--- src/rtl/ercm_err_monitor_pkg.sv ---
// ercm_pkg: shared state encoding and datapath widths for the ERCM error monitor
package ercm_pkg;
  localparam int PROD_W = 16;
  localparam int OPND_W = 8;
  typedef enum logic [1:0] {IDLE, ACCUM, DRAIN, REPORT} state_t;
endpackage

--- src/rtl/ercm_err_monitor_if.sv ---
// ercm_err_monitor_if: sample-in and report-out handshakes of the error monitor
interface ercm_err_monitor_if import ercm_pkg::*; #(parameter int WIN_LOG2 = 8, parameter int SUM_W = 24);
  logic start;
  logic in_valid;
  logic in_ready;
  logic [OPND_W-1:0] in_a;
  logic [OPND_W-1:0] in_b;
  logic [PROD_W-1:0] in_prod;
  logic busy;
  logic rpt_valid;
  logic rpt_ready;
  logic [SUM_W-1:0] rpt_sum;
  logic [PROD_W-1:0] rpt_max;
  logic [WIN_LOG2:0] rpt_cnt;
  logic rpt_over;
  modport master (
    output start, in_valid, in_a, in_b, in_prod, rpt_ready,
    input in_ready, busy, rpt_valid, rpt_sum, rpt_max, rpt_cnt, rpt_over
  );
  modport slave (
    input start, in_valid, in_a, in_b, in_prod, rpt_ready,
    output in_ready, busy, rpt_valid, rpt_sum, rpt_max, rpt_cnt, rpt_over
  );
endinterface

--- src/rtl/ercm_abs_diff.sv ---
// ercm_abs_diff: |exact - approx| of two unsigned products plus a nonzero flag
module ercm_abs_diff import ercm_pkg::*; (
  input  logic [PROD_W-1:0] i_exact,
  input  logic [PROD_W-1:0] i_approx,
  output logic [PROD_W-1:0] o_err,
  output logic              o_nz
);
  logic [PROD_W:0] w_diff;
  // Signed 17-bit difference; the magnitude of a negative value always fits 16 bits
  always_comb begin
    w_diff = {1'b0, i_exact} - {1'b0, i_approx};
    o_err  = w_diff[PROD_W] ? PROD_W'(-w_diff) : w_diff[PROD_W-1:0];
    o_nz   = |o_err;
  end
endmodule

--- src/rtl/ercm_err_monitor.sv ---
// ercm_err_monitor: windowed error statistics of an approximate multiplier
module ercm_err_monitor import ercm_pkg::*; #(
  parameter int WIN_LOG2 = 8,
  parameter int SUM_W    = 24
) (
  input logic clk,
  input logic rst_n,
  ercm_err_monitor_if.slave bus
);
  localparam logic [WIN_LOG2:0] WIN_LAST = {1'b0, {WIN_LOG2{1'b1}}};
  state_t r_state, w_next;
  logic [WIN_LOG2:0] r_acc;
  logic r_s1_v;
  logic [PROD_W-1:0] r_s1_exact, r_s1_prod;
  logic [SUM_W-1:0] r_sum;
  logic [PROD_W-1:0] r_max;
  logic [WIN_LOG2:0] r_cnt;
  logic r_over;
  logic w_start, w_accept, w_last, w_in_ready, w_busy, w_rpt_valid, w_nz;
  logic [PROD_W-1:0] w_err;
  logic [SUM_W:0] w_sum_ext;

  assign w_start   = bus.start && r_state == IDLE;
  assign w_accept  = bus.in_valid && w_in_ready;
  assign w_last    = w_accept && r_acc == WIN_LAST;
  assign w_sum_ext = {1'b0, r_sum} + (SUM_W+1)'(w_err);

  ercm_abs_diff u_abs (
    .i_exact (r_s1_exact),
    .i_approx(r_s1_prod),
    .o_err   (w_err),
    .o_nz    (w_nz)
  );

  // State register
  always_ff @(posedge clk)
    if (!rst_n) r_state <= IDLE;
    else r_state <= w_next;

  // Next state: DRAIN leaves once S1 is empty, since S2 retires in the same edge S1 drains into it
  always_comb begin
    w_next = r_state;
    w_next = r_state == IDLE  ? (bus.start ? ACCUM : IDLE) :
             r_state == ACCUM ? (w_last ? DRAIN : ACCUM) :
             r_state == DRAIN ? (r_s1_v ? DRAIN : REPORT) :
                                (bus.rpt_ready ? IDLE : REPORT);
  end

  // State-decoded handshake outputs
  always_comb begin
    w_in_ready  = r_state == ACCUM && !r_acc[WIN_LOG2];
    w_busy      = r_state != IDLE;
    w_rpt_valid = r_state == REPORT;
  end

  // Sample counter and S1 pipeline stage capturing the exact and approximate products
  always_ff @(posedge clk)
    if (!rst_n) begin
      r_acc      <= '0;
      r_s1_v     <= 1'b0;
      r_s1_exact <= '0;
      r_s1_prod  <= '0;
    end else begin
      r_s1_v <= w_accept;
      if (w_start) r_acc <= '0;
      else if (w_accept) r_acc <= r_acc + 1'b1;
      if (w_accept) begin
        r_s1_exact <= PROD_W'(bus.in_a) * PROD_W'(bus.in_b);
        r_s1_prod  <= bus.in_prod;
      end
    end

  // S2 stage: saturating sum, running max, nonzero-error count, sticky overflow
  always_ff @(posedge clk)
    if (!rst_n || w_start) begin
      r_sum  <= '0;
      r_max  <= '0;
      r_cnt  <= '0;
      r_over <= 1'b0;
    end else if (r_s1_v) begin
      r_sum  <= w_sum_ext[SUM_W] ? '1 : w_sum_ext[SUM_W-1:0];
      r_over <= r_over | w_sum_ext[SUM_W];
      r_max  <= w_err > r_max ? w_err : r_max;
      r_cnt  <= r_cnt + (WIN_LOG2+1)'(w_nz);
    end

  assign bus.in_ready  = w_in_ready;
  assign bus.busy      = w_busy;
  assign bus.rpt_valid = w_rpt_valid;
  assign bus.rpt_sum   = r_sum;
  assign bus.rpt_max   = r_max;
  assign bus.rpt_cnt   = r_cnt;
  assign bus.rpt_over  = r_over;
endmodule

--- src/flat_wrapper.sv ---
// flat-port wrapper written by rule: the top's interface ports become plain ports
module ercm_err_monitor_flat import ercm_pkg::*;
#(
  parameter int WIN_LOG2 = 8,
  parameter int SUM_W    = 24
)
  (clk, rst_n, bus_start, bus_in_valid, bus_in_a, bus_in_b, bus_in_prod, bus_rpt_ready, bus_in_ready, bus_busy, bus_rpt_valid, bus_rpt_sum, bus_rpt_max, bus_rpt_cnt, bus_rpt_over);
  ercm_err_monitor_if #(.WIN_LOG2(WIN_LOG2), .SUM_W(SUM_W)) bus_i ();
  input logic clk;
  input logic rst_n;
  input wire logic [$bits(bus_i.start)-1:0] bus_start;
  input wire logic [$bits(bus_i.in_valid)-1:0] bus_in_valid;
  input wire logic [$bits(bus_i.in_a)-1:0] bus_in_a;
  input wire logic [$bits(bus_i.in_b)-1:0] bus_in_b;
  input wire logic [$bits(bus_i.in_prod)-1:0] bus_in_prod;
  input wire logic [$bits(bus_i.rpt_ready)-1:0] bus_rpt_ready;
  output wire logic [$bits(bus_i.in_ready)-1:0] bus_in_ready;
  output wire logic [$bits(bus_i.busy)-1:0] bus_busy;
  output wire logic [$bits(bus_i.rpt_valid)-1:0] bus_rpt_valid;
  output wire logic [$bits(bus_i.rpt_sum)-1:0] bus_rpt_sum;
  output wire logic [$bits(bus_i.rpt_max)-1:0] bus_rpt_max;
  output wire logic [$bits(bus_i.rpt_cnt)-1:0] bus_rpt_cnt;
  output wire logic [$bits(bus_i.rpt_over)-1:0] bus_rpt_over;
  assign bus_i.start = bus_start;
  assign bus_i.in_valid = bus_in_valid;
  assign bus_i.in_a = bus_in_a;
  assign bus_i.in_b = bus_in_b;
  assign bus_i.in_prod = bus_in_prod;
  assign bus_i.rpt_ready = bus_rpt_ready;
  assign bus_in_ready = bus_i.in_ready;
  assign bus_busy = bus_i.busy;
  assign bus_rpt_valid = bus_i.rpt_valid;
  assign bus_rpt_sum = bus_i.rpt_sum;
  assign bus_rpt_max = bus_i.rpt_max;
  assign bus_rpt_cnt = bus_i.rpt_cnt;
  assign bus_rpt_over = bus_i.rpt_over;
  ercm_err_monitor #(.WIN_LOG2(WIN_LOG2), .SUM_W(SUM_W)) u_core (.clk(clk), .rst_n(rst_n), .bus(bus_i));
endmodule
--- config.mk ---
export PLATFORM = asap7
export DESIGN_NAME = ercm_err_monitor_flat
export DESIGN_NICKNAME = d
export VERILOG_FILES = /design/src/rtl/ercm_err_monitor_pkg.sv /design/src/rtl/ercm_err_monitor_if.sv /design/src/rtl/ercm_abs_diff.sv /design/src/rtl/ercm_err_monitor.sv /design/src/flat_wrapper.sv
export SDC_FILE = /design/constraint.sdc
export NUM_CORES = 1
export LEC_CHECK = 0
export BUFFER_PORTS_ARGS = -buffer_cell BUFx2_ASAP7_75t_R
export CORE_ASPECT_RATIO = 0.9
export CORE_MARGIN = 1
export CORE_UTILIZATION = 56
export CORNER = TC
export DETAILED_ROUTE_END_ITERATION = 10
export GPL_TIMING_DRIVEN = 0
export PLACE_DENSITY = 0.8
export SLEW_MARGIN = 40
export SYNTH_ARGS = -nofsm -noshare
export SYNTH_HDL_FRONTEND = slang
export SYNTH_SLANG_ARGS = --single-unit
--- constraint.sdc ---
# times in ps, capacitances in fF
create_clock -name clk -period 800 [get_ports clk]
set_input_delay 160 -clock clk [delete_from_list [all_inputs] [get_ports clk]]
set_output_delay 160 -clock clk [all_outputs]
set_load 0.5 [all_outputs]
==> results_dict.tcl, run 1 <==
set metrics [dict create \
    status "finished clean" \
    path_class "input pin to flip-flop" \
    cp_cell_sequence "BUFx2 -> BUFx2 -> AND2x2 -> FAx1 -> INVx1 -> FAx1 -> XOR2x2 -> FAx1 -> INVx1 -> FAx1 -> INVx1 -> FAx1 -> INVx1 -> FAx1 -> MAJx2 -> MAJx2 -> OA21x2 -> OA21x2 -> OAI22x1 -> MAJx2 -> MAJx2 -> XOR2x2 -> OA211x2" \
    num_io_pins 90 \
    power_density_nw_per_um2 5660 \
    grt_max_degree 19 \
    dr.pass1.iters 4 \
    yosys.area.top_type "DFFHQNx1" \
    cp_slowest_stage_delay_ps 71 \
    h-tree-depth 3 \
    synth.area.top_cells "DFFHQNx1 (19%), XNOR2x2 (11%), AND2x2 (7.4%)" \
    grt_pass1_vias 9660 \
    wl_m2_mm 1.07 \
    die_area_um2 325 \
    grt_use_m4_pct 1.67 \
    yosysUniqueCellTypes 47 \
    async_reset_ff_share_pct 0 \
    syn_area_per_cell_um2 0.122 \
    drt_iter0_drc 303 \
    die_x_um 18.9 \
    yosysTopAreaCellShare_pct 19.1 \
    yosys_warnings 1 \
    skew_ps 6.23 \
    drc 0 \
    cp_common_cell "FAx1" \
    synthCells 1181 \
    critPathLaunchType "input pin" \
    dp_worst_setup_slack_ps -68.8 \
    route.m4.wl_um 238 \
    drv_cap 0 \
    use_m3_pct 21.8 \
    slowest_stage "FAx1" \
    grt.m2_usage_pct 24.3 \
    setup_ws_ps 28.5 \
    via_count 10600 \
    track_usage_pct 10.3 \
    critPathMaxFanout 10 \
    clockBufferDepth 2 \
    syn_nets 1256 \
    tightest_slew_ps 105 \
    hp-class "flip-flop to flip-flop" \
    ir_drop_mv 1.75 \
    clk_pin_slew_ps 33 \
    n_antenna_cell 0 \
    wl_mm 2.77 \
    final_common_cell "INVx1" \
    ant_nets 0 \
    overflow 0 \
    dp_hpwl_mm 2.34 \
    cts_made_buffers 9 \
    endpoint_kind "flip-flop" \
    m3_length_mm 1.41 \
    num-nets-final 1358 \
    avgRoutedWirePerCell_um 1.98 \
    drive_gt1_share_pct 46.2 \
    grt_pass1_wl_mm 4.53 \
    finalSetupViolations 0 \
    num_rows 56 \
    busiest_layer "M2" \
    arrival_ps 827 \
    core_area_um2 255 \
    instances_no_fill 1400 \
    syn_to_final_growth_pct 8.79 \
    rsz0062_at_grt "false" \
    max_freq_mhz 1300 \
    slew_viol_final 0 \
    clock-sinks 94 \
    yosys_register_bits 94 \
    root_buffer "BUFx4" \
    cts_hold_buffers 0 \
    relSlewSlack_pct 67.2 \
    leakagePower_nw 136 \
    cts_tree "done" \
    place_inst 1378 \
    clock_latency_ps 70 \
    synthFlopType "DFFHQNx1" \
    syn_area_um2 144 \
    cp.required_ps 855 \
    vias_per_cell 7.54 \
    gp_congestion 0.571 \
    yosysSeqAreaShare_pct 19.1 \
    fin_crit_sh_pct 96.4 \
    layout_min_cycle_time_ps 772 \
    hold_viol_final 0 \
    io_buffers 85 \
    initial_core_util_pct 56.5 \
    die_y_um 17.2 \
    layout_common_cells "INVx1 (141), BUFx2 (126), AND2x2 (120)" \
]
cells by family after synthesis:
kind of cell	after synthesis	share of synthesized area (%)
compound gates	327	28.7
buf+inv	195	7.18
flops	94	19.1
simple gates	388	24.8
xor+xnor	112	12.5
fa+ha+maj	65	7.86
critical path: cells and delay by family:
kind / cells / cell delay (ps)
simple gates: 1 / 30
compound gates: 4 / 85
fa+ha+maj: 10 / 338
buf+inv: 6 / 125
xor+xnor: 2 / 85
registers in the layout, indices dropped and copies added, names as in the netlist:
register / count
u_core.r_s1_v: 1
u_core.r_s1_exact: 16
u_core.bus.rpt_cnt: 9
u_core.bus.rpt_sum: 24
u_core.r_state: 2
u_core.r_acc: 9
u_core.bus.rpt_over: 1
u_core.bus.rpt_max: 16
u_core.r_s1_prod: 16
power by group:
| group | leakage, nW | internal [mW] | total, mW | switching (mW) |
|---|---|---|---|---|
| logic | 113 | 0.323 | 0.644 | 0.321 |
| registers | 20.7 | 0.148 | 0.155 | 0.00694 |
| clock network | 2.20 | 0.0289 | 0.0865 | 0.0576 |
per-stage QoR:
step           TNS, ps  utilization (%)  total power [mW]  hold slack [ps]  cell area, µm²
2_1_floorplan    -6.01                -             0.742             52.0             144
3_3_place_gp     -94.4             60.3             0.793             53.8             154
3_5_place_dp      -134             60.3             0.800             54.5             154
4_1_cts              0             61.2             0.881             54.6             156
5_1_grt              0             61.4             0.917             55.8             156
6_report             0             61.4             0.885             54.0             156
layer usage:
metal  up-vias  share of wire, %
M1        4234                 -
M2        5697                38
M5           0               2.1
M7           -                 0
M3         557                51
M6           0                 0
M4          64               8.6
path summary, 6_finish.rpt:
| check | from | to | slack [ps] | cells after the start |
|---|---|---|---|---|
| worst min register to register | u_core.r_acc[8] | u_core.r_acc[8] | 54 | 1 |
| worst max-delay path | bus_in_a[2] | u_core.r_s1_exact[14] | 28 | 23 |
| worst min-delay path | u_core.r_acc[8] | u_core.r_acc[8] | 54 | 1 |
| worst max register to register | u_core.r_s1_prod[0] | u_core.bus.rpt_max[9] | 36 | 20 |
cell type report:
type / instances / area [µm²]
fillers: 1377 / 98.3
well taps: 112 / 3.27
flip-flops and latches: 94 / 27.4
multi-input cells: 892 / 106
inverters: 144 / 6.37
repair buffers: 91 / 6.78
clock buffers: 10 / 1.04
clock inverters: 6 / 1.18
plain buffers: 51 / 4.16
synthesized netlist by cell type, types with 5 or more instances:
cell,instances
OR2x2,33
AND3x1,43
AO31x2,11
OA21x2,28
AO221x1,15
XOR2x2,14
INVx1,141
NOR2x1,26
AND4x1,16
DFFHQNx1,94
BUFx2,43
AO22x1,13
MAJx2,27
AOI22x1,5
AOI221x1,8
AO211x2,7
AOI21x1,21
OA31x2,12
OR4x1,17
XNOR2x2,98
AOI211x1,12
AO21x1,81
FAx1,38
AND2x2,121
AO32x1,12
NAND2x1,73
BUFx3,6
OAI21x1,23
NOR3x1,7
OA211x2,70
OR3x1,35
repair_timing:
item / CTS / global route
gates resized for setup: 0 / 1
setup buffers: 0 / 6
endpoints found under the setup margin: 0 / 4
(Power assumes the default switching activity.)
==> run 2, diff against run 1 <==
--- a/config.mk
+++ b/config.mk
@@ -8,12 +8,14 @@
 export BUFFER_PORTS_ARGS = -buffer_cell BUFx2_ASAP7_75t_R
 export CORE_ASPECT_RATIO = 0.9
 export CORE_MARGIN = 1
-export CORE_UTILIZATION = 56
+export CORE_UTILIZATION = 55
 export CORNER = TC
 export DETAILED_ROUTE_END_ITERATION = 10
 export GPL_TIMING_DRIVEN = 0
-export PLACE_DENSITY = 0.8
+export PLACE_DENSITY = 0.79
 export SLEW_MARGIN = 40
 export SYNTH_ARGS = -nofsm -noshare
 export SYNTH_HDL_FRONTEND = slang
+export SYNTH_HIERARCHICAL = 1
+export SYNTH_MINIMUM_KEEP_SIZE = 0
 export SYNTH_SLANG_ARGS = --single-unit
==> run 2 against run 1 <==
  * Clock power up 13%
  * Cell area down 9.3%
  * Area after synthesis decreased by 11%
  * Maximum frequency shrank 1.7%
  * Clock skew up 0.76 ps
  * Sequential power barely moved
  * Synthesized cell count shrank 8.2%
  * Utilization is 0.38 points higher
  * Power fell by 7.2%
  * Combinational power down 11%
  * Sequential cell count unchanged
  * First-iteration DRC count shrank 19%
==> results_dict.tcl, run 2 <==
set metrics [dict create \
    ant_nets 0 \
    num_io_pins 90 \
    slowest_stage "DFFHQNx1" \
    grt_pass1_wl_mm 3.95 \
    clockBufferDepth 2 \
    core_area_um2 230 \
    slew_viol_final 0 \
    gp_congestion 0.569 \
    hold_viol_final 0 \
    skew_ps 6.99 \
    endpoint_kind "flip-flop" \
    max_freq_mhz 1270 \
    arrival_ps 854 \
    yosys.area.top_type "DFFHQNx1" \
    avgRoutedWirePerCell_um 1.88 \
    clk_pin_slew_ps 34 \
    status "finished clean" \
    syn_to_final_growth_pct 10.3 \
    path_class "flip-flop to flip-flop" \
    critPathMaxFanout 10 \
    dp_hpwl_mm 1.96 \
    syn_area_um2 129 \
    yosys_register_bits 94 \
    drive_gt1_share_pct 47.4 \
    async_reset_ff_share_pct 0 \
    fin_crit_sh_pct 98.1 \
    syn_nets 1158 \
    hold_depth 1 \
    yosys_warnings 34 \
    cp_common_cell "OA211x2" \
    clock_latency_ps 70 \
    yosysTopAreaCellShare_pct 21.3 \
    layout_common_cells "INVx1 (181), BUFx2 (125), DFFHQNx1 (94)" \
    overflow 0 \
    tightest_slew_ps 131 \
    relSlewSlack_pct 58.9 \
    power_density_nw_per_um2 5790 \
    cp.required_ps 869 \
    layout_min_cycle_time_ps 785 \
    synth.area.top_cells "DFFHQNx1 (21%), XNOR2x2 (9.9%), OA211x2 (6.5%)" \
    drv_cap 0 \
    finalSetupViolations 0 \
    root_buffer "BUFx4" \
    reg2reg_from "u_core/r_s1_prod[0]" \
    hold_ws_ps 55.6 \
    critPathLaunchType "flip-flop" \
    synth_commonest_cells "INVx1 (185), DFFHQNx1 (94), AND2x2 (93)" \
    r2r_setup_slack_ps 15 \
    num_rows 53 \
    synth.most_common_cell "INVx1" \
    cts_made_buffers 9 \
    largest_reg_flops 24 \
    hold_end "u_core/r_acc[8]" \
    worstRegToRegCells 27 \
    h-tree-depth 3 \
    drt_iter0_drc 244 \
    ir_drop_mv 2.78 \
    track_usage_pct 9.93 \
    dp_worst_setup_slack_ps -41.7 \
    place_inst 1274 \
    dr.pass1.iters 4 \
    drc 0 \
    synthCells 1084 \
    synthFlopType "DFFHQNx1" \
    hp-class "flip-flop to flip-flop" \
    die_area_um2 299 \
    yosysSeqAreaShare_pct 21.3 \
    die_y_um 16.5 \
    clock-sinks 94 \
    postLayoutCoreUtil_pct 61.8 \
    wl_mm 2.44 \
    cts_hold_buffers 0 \
    io_buffers 84 \
    syn_area_per_cell_um2 0.119 \
    initial_core_util_pct 56.0 \
    cts_tree "done" \
    n_antenna_cell 0 \
    vias_per_cell 7.24 \
    yosysUniqueCellTypes 49 \
    instances_no_fill 1301 \
    die_x_um 18.1 \
    setup_ws_ps 15.3 \
    grt_pass1_vias 8702 \
    cp_slowest_stage_delay_ps 59 \
    final_common_cell "INVx1" \
    grt_max_degree 20 \
    via_count 9417 \
    min-delay-start "u_core/r_acc[8]" \
    num-nets-final 1264 \
    fin_tns_setup_ps 0 \
    r2r_end "u_core/bus.rpt_sum[15]" \
    leakagePower_nw 125 \
]
==> run 2: report_power, final <==
part / switching (mW) / total, mW / internal (mW)
Sequential: 0.00434 / 0.152 / 0.148
Clock: 0.0585 / 0.0978 / 0.0393
Combinational: 0.279 / 0.572 / 0.293
==> run 2: layer usage <==
layer | global-route usage (%) | up-vias | routed length, µm
M3 | 20.0 | 474 | 1200
M4 | 2.20 | 60 | 217
M6 | 0 | 0 | 0
M2 | 23.8 | 5160 | 971
M5 | 2.14 | 0 | 59
M1 | - | 3723 | -
M7 | 0 | - | 0
==> run 2: cell type report <==
cell class / instances / area [µm²]
well taps: 106 / 3.09
inverters: 187 / 8.27
flip-flops and latches: 94 / 27.4
fillers: 1273 / 87.7
plain buffers: 49 / 3.98
clock inverters: 6 / 1.57
repair buffers: 95 / 7.09
clock buffers: 10 / 1.36
multi-input cells: 754 / 89.1
==> run 2: worst max-delay path, delay by kind of cell, from the launching register on <==
kind                       cells  cell delay (ps)
DFF                            1               59
AOI/OAI and AO/OA             12              354
and+or+nand+nor                5               93
xor gates and xnor gates       1               41
adders and majority gates      3               93
buffers and inverters          6              136
==> run 2: timing repair <==
action | CTS | global route
pin swaps | 4 | 3
gates resized for setup | 8 | 1
setup buffers | 5 | 6
endpoints found under the setup margin | 17 | 16
==> run 2: how the worst max path moves through the flow <==
stage | cells after the start | to | start | slack [ps]
3_5_place_dp | 18 | u_core/r_s1_exact[15] | bus_in_b[2] | -42
2_1_floorplan | 20 | u_core/r_s1_exact[14] | bus_in_a[0] | 18
5_1_grt | 27 | u_core/bus.rpt_sum[19] | u_core/r_s1_prod[0] | -4
4_1_cts | 26 | u_core/bus.rpt_sum[19] | u_core/r_s1_exact[0] | 0.6
6_report | 27 | u_core/bus.rpt_sum[15] | u_core/r_s1_prod[0] | 15
3_3_place_gp | 18 | u_core/r_s1_exact[15] | bus_in_b[2] | -35
==> run 2: through the flow <==
step | power, mW | instance area, µm²
after global routing | 0.851 | 142
after detailed placement | 0.723 | 138
after floorplan | 0.673 | 129
after CTS | 0.820 | 141
final | 0.822 | 142
after global placement | 0.717 | 138
==> run 2: logic make-up (layout without fill, tap and decap cells) <==
logic type | count (synthesis) | in the layout | share of synthesized area (%)
xor gates and xnor gates | 116 | 116 | 14.5
DFF | 94 | 94 | 21.3
AOI/OAI and AO/OA | 241 | 241 | 22.5
adders and majority gates | 67 | 67 | 8.94
buffers and inverters | 236 | 347 | 9.38
and+or+nand+nor | 330 | 330 | 23.3
